This run uses the IHP SG13G2 PDK with a modified .lib file. The gates' delay, capacitance and power values were changed, so the results differ from those of the original IHP SG13G2. The other PDK files (.lef, .gds, wire RC) are unchanged.

## src/rtl/mux_2_arb_pkg.sv

```systemverilog
// Shared types and constants for the two-requester burst arbiter.
package mux_2_arb_pkg;

  typedef enum logic [1:0] {
    IDLE    = 2'd0,
    GRANT_A = 2'd1,
    GRANT_B = 2'd2
  } arb_state_e;

  localparam logic SEL_A = 1'b0;
  localparam logic SEL_B = 1'b1;

endpackage

```

## src/rtl/mux_2.sv

```systemverilog
// One-bit 2:1 multiplexer; one copy per data bit of the arbiter datapath.
module mux_2 (
  input  logic in_a,
  input  logic in_b,
  input  logic select,
  output logic out
);

  assign out = select ? in_b : in_a;

endmodule

```

## src/rtl/mux_2_arbiter.sv

```systemverilog
// Round-robin burst arbiter between two requesters onto one ready/valid
// output. Only the grant state is registered; the datapath is purely combinational.
module mux_2_arbiter
  import mux_2_arb_pkg::*;
#(
  parameter int unsigned WIDTH     = 8,
  parameter int unsigned MAX_BURST = 4
) (
  input  logic             clk,
  input  logic             rst_n,
  input  logic             req_a,
  input  logic [WIDTH-1:0] data_a,
  input  logic             last_a,
  output logic             ready_a,
  input  logic             req_b,
  input  logic [WIDTH-1:0] data_b,
  input  logic             last_b,
  output logic             ready_b,
  output logic             out_valid,
  output logic [WIDTH-1:0] out_data,
  input  logic             out_ready,
  output logic             select
);

  localparam int unsigned CW = $clog2(MAX_BURST) + 1;
  localparam logic [CW-1:0] LAST_CNT = CW'(MAX_BURST - 1);

  arb_state_e    state_q;
  logic [CW-1:0] beat_cnt_q, beat_cnt_d;
  logic          last_grant_q;
  logic          cur_last;
  logic          beat;
  logic          burst_end;

  // Handshake outputs decode straight from the state register so that an
  // asynchronous reset drops them without waiting for a clock.
  always_comb begin
    ready_a   = 1'b0;
    ready_b   = 1'b0;
    out_valid = 1'b0;
    select    = SEL_A;
    unique case (state_q)
      GRANT_A: begin
        out_valid = req_a;
        ready_a   = out_ready;
      end
      GRANT_B: begin
        out_valid = req_b;
        ready_b   = out_ready;
        select    = SEL_B;
      end
      default: ;
    endcase
  end

  always_comb begin
    cur_last   = (select == SEL_B) ? last_b : last_a;
    beat       = out_valid && out_ready;
    burst_end  = beat && (cur_last || (beat_cnt_q == LAST_CNT));
    beat_cnt_d = beat_cnt_q;
    if (burst_end) begin
      beat_cnt_d = '0;
    end else if (beat) begin
      beat_cnt_d = beat_cnt_q + CW'(1);
    end
  end

  always_ff @(posedge clk or negedge rst_n) begin
    if (!rst_n) begin
      state_q      <= IDLE;
      beat_cnt_q   <= '0;
      last_grant_q <= SEL_B;
    end else begin
      beat_cnt_q <= beat_cnt_d;
      unique case (state_q)
        IDLE: begin
          if (req_a && req_b) begin
            state_q <= (last_grant_q == SEL_B) ? GRANT_A : GRANT_B;
          end else if (req_a) begin
            state_q <= GRANT_A;
          end else if (req_b) begin
            state_q <= GRANT_B;
          end
        end
        GRANT_A: begin
          if (burst_end) begin
            last_grant_q <= SEL_A;
            state_q      <= req_b ? GRANT_B : IDLE;
          end
        end
        GRANT_B: begin
          if (burst_end) begin
            last_grant_q <= SEL_B;
            state_q      <= req_a ? GRANT_A : IDLE;
          end
        end
        default: state_q <= IDLE;
      endcase
    end
  end

  for (genvar i = 0; i < WIDTH; i++) begin : g_mux
    mux_2 u_mux (
      .in_a  (data_a[i]),
      .in_b  (data_b[i]),
      .select(select),
      .out   (out_data[i])
    );
  end

endmodule

```

## config.mk

```make
export PLATFORM = ihp-sg13g2
export DESIGN_NAME = mux_2_arbiter
export DESIGN_NICKNAME = d
export VERILOG_FILES = /design/src/rtl/mux_2_arb_pkg.sv /design/src/rtl/mux_2.sv /design/src/rtl/mux_2_arbiter.sv
export SDC_FILE = /design/constraint.sdc
export NUM_CORES = 1
export LEC_CHECK = 0
export BUFFER_PORTS_ARGS = -buffer_cell sg13g2_buf_4
export CAP_MARGIN = 20
export CORE_AREA = 20 20 83 86
export CTS_BUF_LIST = sg13g2_buf_4
export CTS_CLUSTER_SIZE = 8
export DETAILED_ROUTE_END_ITERATION = 16
export DIE_AREA = 0 0 103 106
export LIB_FILES = /design/modified/sg13g2_stdcell_typ_1p20V_25C.lib
export PLACE_DENSITY = 0.5
export SYNTH_ARGS = -nofsm -noshare
export SYNTH_HDL_FRONTEND = slang
export SYNTH_SLANG_ARGS = --single-unit
```

## constraint.sdc

```tcl
create_clock -name clk -period 1.16 [get_ports clk]
set_input_delay 0.058 -clock clk [delete_from_list [all_inputs] [get_ports clk]]
set_output_delay 0.058 -clock clk [all_outputs]
set_load 0.02 [all_outputs]
```

## ihp-sg13g2_excerpts/config.mk

```make
# From ihp-sg13g2/config.mk (excerpt)
# A value set with ?= is a default, which the design's own settings replace.
export DONT_USE_CELLS += \
sg13g2_lgcp_1 \
sg13g2_sighold \
sg13g2_slgcp_1 \
sg13g2_dfrbp_2
export IO_PLACER_V ?= Metal2
export IO_PLACER_H ?= Metal3
export MIN_ROUTING_LAYER    ?= Metal2
export MAX_ROUTING_LAYER    ?= Metal5
```

## ihp-sg13g2_excerpts/tech.lef

```lef
# From ihp-sg13g2/lef/sg13g2_tech.lef (excerpt)
LAYER Metal2
  TYPE ROUTING ;
  DIRECTION VERTICAL ;
  PITCH 0.48 ;
  WIDTH 0.20 ;
END Metal2
LAYER Metal3
  TYPE ROUTING ;
  DIRECTION HORIZONTAL ;
  PITCH 0.42 ;
  WIDTH 0.20 ;
END Metal3
LAYER Metal4
  TYPE ROUTING ;
  DIRECTION VERTICAL ;
  PITCH 0.48 ;
  WIDTH 0.20 ;
END Metal4
LAYER Metal5
  TYPE ROUTING ;
  DIRECTION HORIZONTAL ;
  PITCH 0.42 ;
  WIDTH 0.20 ;
END Metal5
# From ihp-sg13g2/lef/sg13g2_stdcell.lef (excerpt)
SITE CoreSite
  CLASS CORE ;
  SIZE 0.48 BY 3.78 ;
END CoreSite
```

## ihp-sg13g2_excerpts/setRC.tcl

```tcl
# From ihp-sg13g2/setRC.tcl (excerpt)
# kohm/um and pF/um, for estimates until the routed wires are extracted.
set_layer_rc -layer Metal2 -resistance 2.53519E-03 -capacitance 1.69121E-04
set_layer_rc -layer Metal3 -resistance 1.54329E-03 -capacitance 1.82832E-04
set_layer_rc -layer Metal4 -resistance 6.31424E-04 -capacitance 1.66454E-04
set_layer_rc -layer Metal5 -resistance 6.84051E-04 -capacitance 8.57431E-05
set_wire_rc -signal -resistance 2.07259E-03 -capacitance 1.73072E-04
set_wire_rc -clock -resistance 2.48603E-03 -capacitance 1.44812E-04
```

## ihp-sg13g2_excerpts/modified/cells.lib

```liberty
/* modified .lib: these are not the original PDK's values */
/* Excerpt of the modified library that the flow read. Cells: for some kinds of gate, the type with
   the most instances after synthesis (run 1). Some cells of the worst setup path after synthesis
   (run 1) are included. Delay tables are given for some arcs of that path, cut to the rows and
   columns near its slews and loads. Where several tables fit an arc's edges, the slowest sets its
   delay; tables that set no delay on this path are left out. Further tables are examples, with
   their first few index points only. Other cells, attributes and tables are omitted. */
/* /design/modified/sg13g2_stdcell_typ_1p20V_25C.lib (modified) */
library (sg13g2_stdcell_typ_1p20V_25C) {
  delay_model : table_lookup;
  capacitive_load_unit (1,pf);
  leakage_power_unit : "1pW";
  time_unit : "1ns";
  voltage_unit : "1V";
  nom_voltage : 1.2;
  power_lut_template (POWER_7x7ds1) {
    variable_1 : input_transition_time;
    variable_2 : total_output_net_capacitance;
  }
  lu_table_template (TIMING_DELAY_7x7ds1) {
    variable_1 : input_net_transition;
    variable_2 : total_output_net_capacitance;
  }
  power_lut_template (passive_POWER_7x1ds1) {
    variable_1 : input_transition_time;
  }
  cell (sg13g2_a21oi_1) {
    area : 9.072;
    cell_leakage_power : 89.2921;
    pin (Y) {
      direction : "output";
      function : "!((A1*A2)+B1)";
    }
    pin (A1) {
      direction : "input";
      capacitance : 0.00316462;
    }
    pin (A2) {
      direction : "input";
      capacitance : 0.00320196;
    }
    pin (B1) {
      direction : "input";
      capacitance : 0.0030222;
    }
  }
  cell (sg13g2_a221oi_1) {
    area : 14.5152;
    pin (Y) {
      direction : "output";
      function : "!((A1*A2)+(B1*B2)+C1)";
      timing () {
        related_pin : "A2";
        timing_sense : negative_unate;
        timing_type : combinational;
        when : "(A1 * B1 * !B2 * !C1)";
        cell_rise (TIMING_DELAY_7x7ds1) {
          index_1 ("0.0966, 0.174");
          index_2 ("0.001, 0.0234");
          values ( \
            "0.123577, 0.290336", \
            "0.140643, 0.309774" \
          );
        }
      }
    }
    pin (A1) {
      direction : "input";
      capacitance : 0.00311488;
    }
    pin (A2) {
      direction : "input";
      capacitance : 0.00315259;
    }
    pin (B1) {
      direction : "input";
      capacitance : 0.00307076;
    }
    pin (B2) {
      direction : "input";
      capacitance : 0.00317162;
    }
    pin (C1) {
      direction : "input";
      capacitance : 0.0029987;
    }
  }
  cell (sg13g2_and2_1) {
    area : 9.072;
    cell_leakage_power : 90.8226;
    pin (X) {
      direction : "output";
      function : "(A*B)";
      timing () {
        related_pin : "A";
        timing_sense : positive_unate;
        timing_type : combinational;
        cell_rise (TIMING_DELAY_7x7ds1) {
          index_1 ("0.0186, 0.0966, 0.174");
          index_2 ("0.001, 0.0234");
          values ( \
            "0.0749162, 0.152643", \
            "0.111291, 0.190117", \
            "0.13516, 0.21492" \
          );
        }
      }
    }
    pin (A) {
      direction : "input";
      capacitance : 0.00333075;
    }
    pin (B) {
      direction : "input";
      capacitance : 0.00332232;
    }
  }
  cell (sg13g2_buf_1) {
    area : 7.2576;
    cell_leakage_power : 73.9124;
    pin (X) {
      direction : "output";
      function : "A";
      timing () {
        related_pin : "A";
        timing_sense : positive_unate;
        timing_type : combinational;
        cell_rise (TIMING_DELAY_7x7ds1) {
          index_1 ("0.0186, 0.0966, 0.174");
          index_2 ("0.001, 0.0234, 0.039");
          values ( \
            "0.054671, 0.126847, 0.17478", \
            "0.0912717, 0.164151, 0.212163", \
            "0.114167, 0.187857, 0.235777" \
          );
        }
      }
      internal_power () {
        related_pin : "A";
        rise_power (POWER_7x7ds1) {
          index_1 ("0.0186, 0.0966");
          index_2 ("0.001, 0.0234");
          values ( \
            "0.00394295, 0.00422585", \
            "0.0037557, 0.00398759" \
          );
        }
      }
    }
    pin (A) {
      direction : "input";
      capacitance : 0.00233129;
    }
  }
  cell (sg13g2_dfrbpq_1) {
    area : 48.9888;
    cell_leakage_power : 362.466;
    pin (Q) {
      direction : "output";
      function : "IQ";
      timing () {
        related_pin : "CLK";
        timing_sense : non_unate;
        timing_type : rising_edge;
        cell_fall (TIMING_DELAY_7x7ds1) {
          index_1 ("0.0186, 0.0966");
          index_2 ("0.001, 0.0234");
          values ( \
            "0.117257, 0.15893", \
            "0.145839, 0.187608" \
          );
        }
      }
    }
    pin (CLK) {
      direction : "input";
      capacitance : 0.00304665;
      internal_power () {
        rise_power (passive_POWER_7x1ds1) {
          index_1 ("0.0186, 0.0966");
          values ( \
            "0.0118201, 0.0114067" \
          );
        }
      }
    }
    pin (D) {
      direction : "input";
      capacitance : 0.00156158;
    }
    pin (RESET_B) {
      direction : "input";
      capacitance : 0.00559533;
    }
    ff (IQ,IQN) {
      clear : "RESET_B'";
      clocked_on : "CLK";
      next_state : "D";
    }
  }
  cell (sg13g2_inv_1) {
    area : 5.4432;
    cell_leakage_power : 39.692;
    pin (Y) {
      direction : "output";
      function : "!(A)";
      timing () {
        related_pin : "A";
        timing_sense : negative_unate;
        timing_type : combinational;
        cell_rise (TIMING_DELAY_7x7ds1) {
          index_1 ("0.0186, 0.0966");
          index_2 ("0.001, 0.0234, 0.039");
          values ( \
            "0.0129558, 0.053485, 0.0807263", \
            "0.025095, 0.0802488, 0.108575" \
          );
        }
      }
    }
    pin (A) {
      direction : "input";
      capacitance : 0.0026954;
    }
  }
  cell (sg13g2_mux2_1) {
    area : 18.144;
    cell_leakage_power : 133.023;
    pin (X) {
      direction : "output";
      function : "(!S*A0)+(S*A1)";
      timing () {
        related_pin : "A0";
        timing_sense : positive_unate;
        timing_type : combinational;
        cell_rise (TIMING_DELAY_7x7ds1) {
          index_1 ("0.0186, 0.0966, 0.174");
          index_2 ("0.001, 0.0234");
          values ( \
            "0.0590995, 0.111927", \
            "0.0856657, 0.138743", \
            "0.103744, 0.157489" \
          );
        }
      }
      internal_power () {
        related_pin : "S";
        rise_power (POWER_7x7ds1) {
          index_1 ("0.0186, 0.0966, 0.174");
          index_2 ("0.001, 0.0234");
          values ( \
            "0.0084414, 0.00879535", \
            "0.00835645, 0.00869246", \
            "0.00832743, 0.0085976" \
          );
        }
      }
    }
    pin (A0) {
      direction : "input";
      capacitance : 0.00297519;
    }
    pin (A1) {
      direction : "input";
      capacitance : 0.00308653;
    }
    pin (S) {
      direction : "input";
      capacitance : 0.00540383;
    }
  }
  cell (sg13g2_nand2b_2) {
    area : 14.5152;
    pin (Y) {
      direction : "output";
      function : "!(!A_N*B)";
      timing () {
        related_pin : "A_N";
        timing_sense : positive_unate;
        timing_type : combinational;
        cell_fall (TIMING_DELAY_7x7ds1) {
          index_1 ("0.0186, 0.0966");
          index_2 ("0.001, 0.0468, 0.078");
          values ( \
            "0.0749501, 0.167527, 0.226927", \
            "0.108924, 0.201702, 0.261178" \
          );
        }
      }
    }
    pin (A_N) {
      direction : "input";
      capacitance : 0.00303556;
    }
    pin (B) {
      direction : "input";
      capacitance : 0.00774961;
    }
  }
  cell (sg13g2_nand3_1) {
    area : 9.072;
    pin (Y) {
      direction : "output";
      function : "!(A*B*C)";
      timing () {
        related_pin : "C";
        timing_sense : negative_unate;
        timing_type : combinational;
        cell_fall (TIMING_DELAY_7x7ds1) {
          index_1 ("0.0186, 0.0966");
          index_2 ("0.001, 0.0234");
          values ( \
            "0.0508645, 0.171337", \
            "0.0737747, 0.199149" \
          );
        }
      }
    }
    pin (A) {
      direction : "input";
      capacitance : 0.00397408;
    }
    pin (B) {
      direction : "input";
      capacitance : 0.0041531;
    }
    pin (C) {
      direction : "input";
      capacitance : 0.00411125;
    }
  }
  cell (sg13g2_nand3b_1) {
    area : 12.7008;
    cell_leakage_power : 126.453;
    pin (Y) {
      direction : "output";
      function : "!(!A_N*B*C)";
    }
    pin (A_N) {
      direction : "input";
      capacitance : 0.00306713;
    }
    pin (B) {
      direction : "input";
      capacitance : 0.00410286;
    }
    pin (C) {
      direction : "input";
      capacitance : 0.00412598;
    }
  }
  cell (sg13g2_nor2b_1) {
    area : 9.072;
    cell_leakage_power : 125.048;
    pin (Y) {
      direction : "output";
      function : "!(A+!B_N)";
      timing () {
        related_pin : "A";
        timing_sense : negative_unate;
        timing_type : combinational;
        cell_rise (TIMING_DELAY_7x7ds1) {
          index_1 ("0.0186, 0.0966");
          index_2 ("0.001, 0.0234, 0.039");
          values ( \
            "0.0335559, 0.159684, 0.245343", \
            "0.0553414, 0.193192, 0.278961" \
          );
        }
      }
    }
    pin (A) {
      direction : "input";
      capacitance : 0.003362;
    }
    pin (B_N) {
      direction : "input";
      capacitance : 0.00260582;
    }
  }
  cell (sg13g2_o21ai_1) {
    area : 9.072;
    cell_leakage_power : 151.968;
    pin (Y) {
      direction : "output";
      function : "!((A1+A2)*B1)";
      timing () {
        related_pin : "A1";
        timing_sense : negative_unate;
        timing_type : combinational;
        cell_rise (TIMING_DELAY_7x7ds1) {
          index_1 ("0.0186, 0.0966, 0.174");
          index_2 ("0.001, 0.0234");
          values ( \
            "0.046789, 0.156539", \
            "0.0667438, 0.179222", \
            "0.0797188, 0.198635" \
          );
        }
      }
    }
    pin (A1) {
      direction : "input";
      capacitance : 0.00468645;
    }
    pin (A2) {
      direction : "input";
      capacitance : 0.00464343;
    }
    pin (B1) {
      direction : "input";
      capacitance : 0.00446139;
    }
  }
  cell (sg13g2_or4_1) {
    area : 14.5152;
    cell_leakage_power : 121.627;
    pin (X) {
      direction : "output";
      function : "(A+B+C+D)";
      timing () {
        related_pin : "B";
        timing_sense : positive_unate;
        timing_type : combinational;
        cell_rise (TIMING_DELAY_7x7ds1) {
          index_1 ("0.0186, 0.0966");
          index_2 ("0.001, 0.0234, 0.039");
          values ( \
            "0.0667696, 0.135036, 0.178975", \
            "0.108124, 0.176745, 0.220636" \
          );
        }
      }
    }
    pin (A) {
      direction : "input";
      capacitance : 0.00284664;
    }
    pin (B) {
      direction : "input";
      capacitance : 0.00274687;
    }
    pin (C) {
      direction : "input";
      capacitance : 0.00271083;
    }
    pin (D) {
      direction : "input";
      capacitance : 0.00262052;
    }
  }
}
```

The following results are with the modified .lib, not the original.
### Word-level counts from Yosys, hierarchy flattened

Index checks and enable logic that the tools add are counted.

* add/subtract/negate cells: 1
* equal/unequal tests: 6
* muxes and demuxes: 27
* reduce and logical (&&, ||, !) cells: 9

Operators with widths (count)
* $mux W1: 15
* $mux W2: 7
* $mux W3: 2
* $pmux W2 S3: 1
* $reduce_and A3 Y1: 2
* $ne A2 B2 Y1 const B: 2
* $ne A4 B4 Y1 const B: 1
* $pmux W1 S2: 2
* $reduce_bool A2 Y1: 2
* $add A3 B1 Y3 const B: 1
* $eq A3 B2 Y1 const B: 1
* $logic_and A1 B1 Y1: 3
* $eq A2 B1 Y1 const B: 1
* $eq A2 B2 Y1 const B: 1
* $logic_not A2 Y1: 1
* $logic_or A1 B1 Y1: 1

* register bits: 6
* input bits: 23
* output and inout bits: 12
* logic and storage cells: 46

### Depth between registers and ports, before layout

Gate-level depths: netlist (run 1).

* word-level depth: 7
* depth in mapped cells: 5

### Cells and area by module

A second synthesis (run 1) with hierarchy kept.

* cell total of the unflattened synthesis: 52
* area total of the unflattened synthesis: 816.4 um^2

By module, submodules not included
* mux_2_arbiter: times used 1, cells an instance 44, area an instance 671.3 um^2, sequential area each 293.9 um^2
* mux_2: times used 8, cells an instance 1, area an instance 18.1 um^2, sequential area each 0.0 um^2

### Least setup slack after synthesis (run 1)

OpenSTA, ideal clock, no wires.

* kind: reg2reg
* from: register state_q[0]
* to: register state_q[0]
* library setup time: 0.088 ns
* arrival: 0.706 ns
* slack: 0.365 ns
* cell stages (with the launch flop): 6
* period minus slack after synthesis: 0.795 ns
* cell sequence: dfrbpq_1 nand2b_2 inv_1 nand3_1 a221oi_1 or4_1

* word-level cells in the longest chain between the ends: 7
* elaborated cells between the ends (all ways): 14

RTL lines
* from (decl): RTL line mux_2_arbiter.sv:28 `arb_state_e state_q;`
* from (signal assigned): RTL line mux_2_arbiter.sv:78 `state_q <= (last_grant_q == SEL_B) ? GRANT_A : GRANT_B;`
* from (signal assigned): RTL line mux_2_arbiter.sv:88 `state_q <= req_b ? GRANT_B : IDLE;`
* from (signal assigned): RTL line mux_2_arbiter.sv:94 `state_q <= req_a ? GRANT_A : IDLE;`
* $eq A2 B2 Y1 *: RTL line mux_2_arbiter.sv:42 `unique case (state_q)`
* $mux W1 *: RTL line mux_2_arbiter.sv:42
* via select: RTL line mux_2_arbiter.sv:22 `output logic select`
* $mux W1 *: RTL line mux_2_arbiter.sv:57 `cur_last = (select == SEL_B) ? last_b : last_a;`
* $logic_or A1 B1 Y1 *: RTL line mux_2_arbiter.sv:59 `burst_end = beat && (cur_last || (beat_cnt_q == LAST_CNT));`
* $logic_and A1 B1 Y1 *: RTL line mux_2_arbiter.sv:59
* $ne A2 B2 Y1 (no source line)
* $reduce_and A3 Y1 (no source line) *

Mark *: on every way through the listed nets, which the timed path passes. The rest lies on a longest branch.
A chain may end at the register's enable or synchronous reset.

### Worst setup path in the final report (run 1)

* from: register state_q[0]
* to: output out_data[6]

* word-level cells in the longest chain between the ends: 3

RTL lines
* $eq A2 B2 Y1: RTL line mux_2_arbiter.sv:42
* $mux W1: RTL line mux_2_arbiter.sv:42
* $mux W1: RTL line mux_2.sv:9 `assign out = select ? in_b : in_a;`
* to (decl): RTL line mux_2_arbiter.sv:20 `output logic [WIDTH-1:0] out_data,`

No other way between the ends.

### Use of the excerpt's cells after synthesis (run 1)

Instances and area
* mux2_1: count 9, area of all instances 163.3 um^2
* inv_1: count 9, area of all instances 49.0 um^2
* buf_1: count 8, area of all instances 58.1 um^2
* dfrbpq_1: count 6, area of all instances 293.9 um^2
* o21ai_1: count 4, area of all instances 36.3 um^2
* nand3b_1: count 3, area of all instances 38.1 um^2
* a21oi_1: count 3, area of all instances 27.2 um^2
* nand3_1: count 3, area of all instances 27.2 um^2
* nor2b_1: count 3, area of all instances 27.2 um^2
* a221oi_1: count 2, area of all instances 29.0 um^2
* and2_1: count 2, area of all instances 18.1 um^2
* nand2b_2: count 1, area of all instances 14.5 um^2
* or4_1: count 1, area of all instances 14.5 um^2
* other types (9): count 12, area of all instances 126.9 um^2
* total: count 66, area of all instances 923.5 um^2

### Slew, load and delay along the worst setup path after synthesis (run 1)

OpenSTA, ideal clock, no wires.

* kind: reg2reg
* launch clock arrival: 0.0000 ns

Arcs
* dfrbpq_1: timing arc CLK to Q, transitions rise to fall, input transition 0.0000 ns, load capacitance 0.0187 pF, arc delay 0.1434 ns, output arrival 0.1434 ns
* nand2b_2: timing arc A_N to Y, transitions fall to fall, input transition 0.0496 ns, load capacitance 0.0116 pF, arc delay 0.1100 ns, output arrival 0.2533 ns
* inv_1: timing arc A to Y, transitions fall to rise, input transition 0.0512 ns, load capacitance 0.0286 pF, arc delay 0.0738 ns, output arrival 0.3272 ns
* nand3_1: timing arc C to Y, transitions rise to fall, input transition 0.0786 ns, load capacitance 0.0124 pF, arc delay 0.1320 ns, output arrival 0.4591 ns
* a221oi_1: timing arc A2 to Y, transitions fall to rise, input transition 0.1128 ns, load capacitance 0.0028 pF, arc delay 0.1405 ns, output arrival 0.5996 ns
* or4_1: timing arc B to X, transitions rise to rise, input transition 0.0910 ns, load capacitance 0.0016 pF, arc delay 0.1069 ns, output arrival 0.7065 ns

* arrival: 0.7065 ns
* required time: 1.0716 ns
* slack: 0.3652 ns

The following results are with the modified .lib, not the original.
==> results of run 1 <==
==> tightest hold or removal path, cell delays in order <==
cell and delay [ns]:
buf_4 0.07, o21ai_1 0.03, a221oi_1 0.05
==> final cells by class <==
class                   instances  area [µm²]  area share (%)
clock buffers                   3        43.5            3.12
inverters                       9        49.0            3.51
multi-input cells              42         508            36.4
flip-flops and latches          6         294            21.1
repair buffers                 35         501            35.9
==> synth_stat cells <==
cell	number
inv_1	9
mux2_1	9
buf_1	8
dfrbpq_1	6
o21ai_1	4
a21oi_1	3
nand2_1	3
nand3_1	3
nand3b_1	3
nor2b_1	3
a221oi_1	2
a22oi_1	2
and2_1	2
and3_1	1
buf_4	1
mux2_2	1
nand2b_1	1
nand2b_2	1
nand4_1	1
nor2_1	1
nor3_1	1
or4_1	1
==> routing by layer <==
metal,routed length (µm),global-route usage [%],up-vias
Metal3,1020,5.13,4
Metal5,0,0,-
Metal1,-,-,285
Metal2,1420,9.33,230
Metal4,9,0,0
==> registers in the layout, indices dropped and copies added, names as in the netlist <==
signal,flops
state_q,2
last_grant_q,1
beat_cnt_q,3
==> logic make-up after synthesis <==
group / count (synthesis)
AND/OR/NAND/NOR: 21
buffers and inverters: 18
AO/OA/AOI/OAI: 11
multiplexers: 10
flip-flops: 6
==> stage by stage <==
| step | util, % | cells | instance area (µm²) | power, mW |
|---|---|---|---|---|
| 6_report | 37.0 | 95 | 1400 | 1.22 |
| 5_1_grt | 37.0 | 95 | 1400 | 1.29 |
| 4_1_cts | 37.0 | 95 | 1400 | 1.23 |
| 3_5_place_dp | 35.8 | 92 | 1350 | 1.11 |
| 3_3_place_gp | 35.8 | 92 | 1350 | 1.11 |
| 2_1_floorplan | - | 66 | 924 | 0.912 |
==> where the power goes <==
part	total (mW)	switching (mW)	internal, mW
registers	0.471	0.0579	0.413
logic	0.630	0.325	0.305
clock network	0.117	0.0518	0.0650
==> path summary, 6_finish.rpt <==
check                                          start                   endpoint  slack, ns
hold / removal                                 req_b     state_q[1]$_DFFE_PN0P_       0.06
max in group asynchronous                      rst_n  beat_cnt_q[1]$_DFFE_PN0P_       1.07
min in group asynchronous                      rst_n     state_q[0]$_DFFE_PN0P_       0.07
hold reg to reg            beat_cnt_q[2]$_DFFE_PN0P_  beat_cnt_q[2]$_DFFE_PN0P_       0.22
setup reg to reg              state_q[0]$_DFFE_PN0P_     state_q[1]$_DFFE_PN0P_       0.22
setup / recovery              state_q[0]$_DFFE_PN0P_                out_data[6]       0.14
==> summary.txt, run 1 <==
Power
  – Leak Pwr: 111 nW
  – Maximum VDD drop: 2.44 mV
  – Power Density: 873 mW/mm²

Critical path
  – Critical path depth: 4
  – Critical path cell sequence: nand2b_2 > buf_1 > mux2_1 > buf_4
  – Worst-case reg-to-reg path depth: 5
  – CP max-delay cell: buf_1
  – Critical path arrival: 0.97 ns
  – Data required, critical path: 1.10 ns
  – Critical path fanouts, max: 7
  – CP max stage delay: 0.20 ns
  – Setup CP Type: flop to primary output
  – CP bufs+invs: 2
  – Crit path max-delay family: buffers and inverters
  – Setup crit start kind: flop
  – CP endpoint kind: primary output

Clock tree
  – H-tree depth: 1
  – Setup bufs post-CTS: 0
  – Root Driver: buf_4
  – Clock latency on the worst-skew pair: 0.18 ns
  – Clk slew on worst S/H paths: 0.04 ns
  – CTS tree: built
  – Post-CTS resize count: 0
  – Max Buffers Root-to-Sink: 2
  – Inserted Clock Buffers: 3
  – Clock sink count: 6
  – Hold_buf cts: 0

STA
  – Final Hold Viols: 0
  – Tcrit/Tclk final: 88.3%
  – Setup TNS: 0 ns
  – RSZ-0062 raised after global routing: no
  – Rel. slew slack: 91.3%
  – Hold slack final: 0.0621 ns
  – Pins over their fanout limit: 0
  – Slew @ Worst Pin: 0.217 ns
  – Max Freq: 977 MHz
  – Setup ws final: 0.136 ns
  – Max-slew violation count: 0
  – Clk_skew: 0.00191 ns
  – Final setup fails: 0
  – Final min period: 1.02 ns

Logic synthesis
  – Post-synth top area share: 31.8%
  – Register bit total from synthesis: 6
  – Mux contribution to synthesized area: 19.8%
  – Synth unique cells: 22
  – Seq/Total Area, Yosys: 31.8%
  – XOR/XNOR Fraction of Synth Area: 0%
  – Cell taking the most area after synthesis: dfrbpq_1
  – Syn Area/Cell: 14.0 µm²
  – Largest family of logic cells by synthesized area: simple AND/OR/NAND/NOR gates
  – Simple-gate share of the synthesized area: 22.8%
  – YS warnings: 1
  – Compound-Gate Fraction of Synth Area: 12.4%
  – Synth area leaders: dfrbpq_1, mux2_1, buf_1, inv_1, nand3b_1
  – Syn Inst Count: 66
  – Synthesized net count: 89
  – Synth Cell Area: 924 µm²

Hold path
  – Hold Crit Class: input pin to flop
  – Hold Crit Depth: 3

Routing
  – Vias per cell: 5.46
  – Final wirelength: 2.45 mm
  – WL/cell: 25.7 µm
  – Initial DRC Count: 18
  – Drt drc: 0
  – DR pass1 iterations: 4
  – Antenna Nets Post-Route: 0
  – Routed vias: 519

Global routing
  – First-pass GRT wire length: 3.83 mm
  – Number of antenna violations at the first check in global routing: 0
  – Vias in the first global route: 573
  – Tot GR Track Use: 3.46%
  – Global route overflow: 0
  – Largest net degree at the start of global routing: 8

Floorplan
  – Die Footprint: 0.0109 mm²
  – Die width: 103 µm
  – Starting Density: 24.5%
  – # IOs: 35
  – Core area: 0.00377 mm²
  – Row Count: 16
  – Well Taps: 0
  – Die Y: 106 µm

Job
  – Max Cap Viol: 0

Finish
  – Most frequent cells in the layout: buf_4, inv_1, mux2_1
  – Layout Nets: 120
  – Ratio of cells with drive above 1 in the final layout: 41.1%
  – Filler cell count: 254
  – Commonest non-fill, non-tap cell in the layout: buf_4
  – Area growth, synth to finish: 51.1%
  – N_diodes: 0

Placed design
  – Dpl ws: 0.216 ns
  – GP Congestion: 0.515
  – PortBufs: 34

Run status
  – Status: complete, no violations
Note: power is estimated with default switching activity, not from simulation.
==> run 2: changes to the inputs <==
- MAX_ROUTING_LAYER: default -> Metal4
The following results are with the modified .lib, not the original.
==> summary.txt, run 2 (synthesis results as in run 1) <==
Floorplan
  – # IOs: 35 (unchanged)
  – Starting Density: 24.5% (unchanged)
  – Row Count: 16 (unchanged)
  – Die width: 103 µm (unchanged)
  – Well Taps: 0 (unchanged)
  – Core area: 0.00377 mm² (unchanged)
  – Die Y: 106 µm (unchanged)
  – Die Footprint: 0.0109 mm² (unchanged)

Global routing
  – Number of antenna violations at the first check in global routing: 0 (unchanged)
  – First-pass GRT wire length: 3.82 mm (-0.18%)
  – Global route overflow: 0 (unchanged)
  – Largest net degree at the start of global routing: 8 (unchanged)
  – Vias in the first global route: 578 (+0.87%)
  – Tot GR Track Use: 4.86% (+1.4 points)

Critical path
  – Critical path arrival: 0.97 ns (about the same)
  – Critical path cell sequence: nand2b_2 > buf_1 > mux2_1 > buf_4
  – Critical path fanouts, max: 7 (unchanged)
  – CP endpoint kind: primary output
  – CP max-delay cell: buf_1
  – Setup crit start kind: flop
  – CP bufs+invs: 2 (unchanged)
  – Crit path max-delay family: buffers and inverters
  – Flop-to-flop setup slack: 0.22 ns (about the same)
  – Data required, critical path: 1.10 ns (about the same)
  – Setup CP Type: flop to primary output
  – CP max stage delay: 0.20 ns (about the same)

Clock tree
  – Hold_buf cts: 0 (unchanged)
  – Post-CTS resize count: 0 (unchanged)
  – Max Buffers Root-to-Sink: 2 (unchanged)
  – Inserted Clock Buffers: 3 (unchanged)
  – Root Driver: buf_4
  – Clock latency on the worst-skew pair: 0.18 ns (about the same)
  – Clk slew on worst S/H paths: 0.04 ns (about the same)
  – Setup bufs post-CTS: 0 (unchanged)
  – Clock sink count: 6 (unchanged)
  – CTS tree: built
  – H-tree depth: 1 (unchanged)

Placed design
  – PortBufs: 34 (unchanged)
  – Placed cells: 92 (unchanged)
  – Dpl ws: 0.216 ns (unchanged)
  – GP Congestion: 0.643 (+25%)

Power
  – Leak Pwr: 111 nW (unchanged)
  – Power Density: 873 mW/mm² (about the same)
  – Maximum VDD drop: 2.44 mV (-0.17%)

STA
  – Final Hold Viols: 0 (unchanged)
  – Max Freq: 977 MHz (about the same)
  – Rel. slew slack: 91.3% (about the same)
  – RSZ-0062 raised after global routing: no
  – Setup ws final: 0.137 ns (+0.000646 ns)
  – Final setup fails: 0 (unchanged)
  – Pins over their fanout limit: 0 (unchanged)
  – Tcrit/Tclk final: 88.2% (about the same)
  – Max-slew violation count: 0 (unchanged)
  – Final min period: 1.02 ns (-0.000646 ns)
  – Setup TNS: 0 ns (unchanged)
  – Slew @ Worst Pin: 0.217 ns (-0.0000193 ns)
  – Clk_skew: 0.00191 ns (+0.0000000700 ns)
  – Hold slack final: 0.0621 ns (-0.00000810 ns)

Routing
  – WL/cell: 25.8 µm (about the same)
  – Initial DRC Count: 19 (+1)
  – Antenna Nets Post-Route: 0 (unchanged)
  – Vias per cell: 5.44 (-0.39%)
  – DR pass1 iterations: 4 (unchanged)
  – Final wirelength: 2.45 mm (about the same)
  – Drt drc: 0 (unchanged)
  – Routed vias: 517 (-0.39%)

Finish
  – N_diodes: 0 (unchanged)
  – Top Registers: beat_cnt_q (3), state_q (2), last_grant_q (1)
  – Ratio of cells with drive above 1 in the final layout: 41.1% (unchanged)
  – Area growth, synth to finish: 51.1% (unchanged)
  – Most frequent cells in the layout: buf_4, inv_1, mux2_1
  – Layout Nets: 120 (unchanged)
  – Commonest non-fill, non-tap cell in the layout: buf_4
  – Max FFs per register: 3 (unchanged)
  – Post-Layout Cell Count: 95 (unchanged)
  – Reg with most FFs: beat_cnt_q

Job
  – Max Cap Viol: 0 (unchanged)

Hold path
  – Hold Crit Class: input pin to flop

Run status
  – Status: complete, no violations
==> run 2: cell counts in the layout (fill, tap and decap cells not counted) <==
No cell type changed its count.
==> run 2: cell type report <==
cell class	count	area, µm²
sequential	6	294
clock buffer	3	43.5
fill	254	2380
multi-input combinational	42	508
timing repair buffer	35	501
inverter	9	49.0
==> run 2: metrics by stage <==
stage          total power, mW  area (µm²)  utilization, %
3_5_place_dp              1.11        1350            35.8
2_1_floorplan            0.912         924               -
4_1_cts                   1.23        1400            37.0
5_1_grt                   1.29        1400            37.0
6_report                  1.22        1400            37.0
3_3_place_gp              1.11        1350            35.8
==> run 2: layer usage <==
layer	global-route usage [%]	routed length (µm)	vias up
Metal2	9.33	1420	228
Metal4	0	9	0
Metal5	-	0	-
Metal3	5.13	1020	4
Metal1	-	-	285
==> run 2: final timing paths <==
check,startpoint,end,cells past startpoint
min in group asynchronous,rst_n,state_q[0]$_DFFE_PN0P_,1
hold / removal,req_b,state_q[1]$_DFFE_PN0P_,3
max in group asynchronous,rst_n,beat_cnt_q[1]$_DFFE_PN0P_,1
setup / recovery,state_q[0]$_DFFE_PN0P_,out_data[6],4
setup reg to reg,state_q[0]$_DFFE_PN0P_,state_q[1]$_DFFE_PN0P_,5
hold reg to reg,beat_cnt_q[2]$_DFFE_PN0P_,beat_cnt_q[2]$_DFFE_PN0P_,1
==> run 2: report_power, final <==
part           switching (mW)  internal, mW
Sequential             0.0577         0.413
Combinational           0.325         0.305
Clock                  0.0518        0.0650
==> run 2: worst min-delay path, cell delays in order <==
cell and delay [ns]:
buf_4 0.07, o21ai_1 0.03, a221oi_1 0.05
==> run 3: changes to the inputs <==
- CORE_AREA: 20 20 83 86 -> 22 22 85 88
- DIE_AREA: 0 0 103 106 -> 0 0 107 110
The following results are with the modified .lib, not the original.
==> summary.txt, run 3 (synthesis results as in run 1) <==
STA
  – Final Hold Viols: 0 (unchanged)
  – Final setup fails: 0 (unchanged)
  – Clk_skew: 0.000600 ns (-0.00131 ns)
  – Max Freq: 948 MHz (-3.0%)
  – Max-slew violation count: 0 (unchanged)
  – Tcrit/Tclk final: 90.9% (+2.7 points)
  – Final min period: 1.05 ns (+0.0314 ns)
  – RSZ-0062 raised after global routing: no
  – Pins over their fanout limit: 0 (unchanged)
  – Slew @ Worst Pin: 0.249 ns (+0.0319 ns)
  – Setup TNS: 0 ns (unchanged)
  – Rel. slew slack: 90.1% (-1.3 points)

Floorplan
  – Row Count: 17 (+1)
  – Die Y: 110 µm (+3.8%)
  – Die width: 107 µm (+3.9%)
  – Die Footprint: 0.0118 mm² (+7.8%)
  – Starting Density: 22.9% (-1.6 points)
  – Well Taps: 0 (unchanged)
  – # IOs: 35 (unchanged)
  – Core area: 0.00404 mm² (+7.1%)

Routing
  – Initial DRC Count: 9 (-10)
  – WL/cell: 26.6 µm (+3.3%)
  – Antenna Nets Post-Route: 0 (unchanged)
  – Drt drc: 0 (unchanged)
  – Vias per cell: 5.37 (-1.4%)
  – DR pass1 iterations: 4 (unchanged)
  – Routed vias: 510 (-1.4%)
  – Final wirelength: 2.53 mm (+3.3%)

Clock tree
  – Root Driver: buf_4
  – CTS tree: built
  – Setup bufs post-CTS: 0 (unchanged)
  – Hold_buf cts: 0 (unchanged)
  – Max Buffers Root-to-Sink: 2 (unchanged)
  – Inserted Clock Buffers: 3 (unchanged)
  – Clk slew on worst S/H paths: 0.03 ns (about the same)
  – H-tree depth: 1 (unchanged)
  – Clock latency on the worst-skew pair: 0.18 ns (about the same)
  – Clock sink count: 6 (unchanged)
  – Post-CTS resize count: 0 (unchanged)

Finish
  – Top Registers: beat_cnt_q (3), state_q (2), last_grant_q (1)
  – Reg with most FFs: beat_cnt_q
  – Layout Nets: 120 (unchanged)
  – Commonest non-fill, non-tap cell in the layout: buf_4
  – Ratio of cells with drive above 1 in the final layout: 41.1% (unchanged)
  – Post-Layout Cell Count: 95 (unchanged)
  – N_diodes: 0 (unchanged)
  – Final instance area: 0.00140 mm² (unchanged)
  – Most frequent cells in the layout: buf_4, inv_1, mux2_1
  – Area growth, synth to finish: 51.1% (unchanged)
  – Max FFs per register: 3 (unchanged)

Critical path
  – Crit path max-delay family: buffers and inverters
  – Flop-to-flop setup slack: 0.28 ns (+0.06 ns)
  – CP bufs+invs: 2 (unchanged)
  – Setup crit start kind: flop
  – Critical path fanouts, max: 8 (+1)
  – CP endpoint kind: primary output
  – Setup CP Type: flop to primary output
  – Data required, critical path: 1.10 ns (about the same)
  – Critical path arrival: 1.00 ns (+0.03 ns)
  – CP max-delay cell: buf_1
  – Critical path cell sequence: nand2b_2 > buf_1 > mux2_1 > buf_4
  – CP max stage delay: 0.25 ns (+0.05 ns)

Placed design
  – Placed cells: 92 (unchanged)
  – GP Congestion: 0.750 (+17%)
  – Hpwl dp: 2.25 mm
  – Area after DPL: 0.00135 mm² (unchanged)
  – PortBufs: 34 (unchanged)

Global routing
  – Vias in the first global route: 557 (-3.6%)
  – Number of antenna violations at the first check in global routing: 0 (unchanged)
  – Global route overflow: 0 (unchanged)
  – First-pass GRT wire length: 3.82 mm (-0.18%)
  – Largest net degree at the start of global routing: 9 (+1)
  – Tot GR Track Use: 4.32% (-0.54 points)

Job
  – Max Cap Viol: 0 (unchanged)

Run status
  – Status: complete, no violations

Power
  – Leak Pwr: 124 nW (+11%)
  – Pwr Total: 1.22 mW (+0.11%)
  – Maximum VDD drop: 1.91 mV (-21%)
  – Power Density: 874 mW/mm² (+0.11%)

Hold path
  – Hold Crit Class: input pin to flop
## run 3: cell counts in the layout (fill, tap and decap cells not counted)
Identical to the previous run, type by type.
## run 3: metal layers
layer   up-vias  wire length, µm  track usage (%)
Metal1      284                -                -
Metal4        0                5                0
Metal5        -                0                -
Metal3        2             1360             5.83
Metal2      224             1170             6.70
## run 3: through the flow
stage | setup slack, ns | hold WS (ns) | utilization (%)
final | 0.105 | 0.0617 | 34.5
after global routing | 0.0358 | 0.0594 | 34.5
after CTS | 0.0898 | 0.0620 | 34.5
after detailed placement | 0.294 | 0.216 | 33.5
after global placement | 0.293 | 0.216 | 33.5
after floorplan | 0.365 | 0.132 | -
## run 3: where the power goes
part / internal, mW / switching, mW
registers: 0.413 / 0.0580
logic: 0.306 / 0.325
clock network: 0.0650 / 0.0516
## run 3: worst paths after layout
| check | startpoint | endpoint | cells past startpoint |
|---|---|---|---|
| setup reg to reg | state_q[0]$_DFFE_PN0P_ | state_q[0]$_DFFE_PN0P_ | 5 |
| setup / recovery | state_q[0]$_DFFE_PN0P_ | out_data[3] | 4 |
| max in group asynchronous | rst_n | beat_cnt_q[2]$_DFFE_PN0P_ | 1 |
| hold reg to reg | beat_cnt_q[2]$_DFFE_PN0P_ | beat_cnt_q[2]$_DFFE_PN0P_ | 1 |
| hold / removal | req_b | state_q[1]$_DFFE_PN0P_ | 3 |
| min in group asynchronous | rst_n | state_q[1]$_DFFE_PN0P_ | 1 |
## run 3: worst min-delay path, stage by stage
cell	delay [ns]
buf_4	0.08
o21ai_1	0.03
a221oi_1	0.05
## run 3: cell type report
class / instances / area [µm²]
Clock buffer: 3 / 43.5
Timing Repair Buffer: 35 / 501
Inverter: 9 / 49.0
Fill cell: 271 / 2650
Sequential cell: 6 / 294
Multi-Input combinational cell: 42 / 508
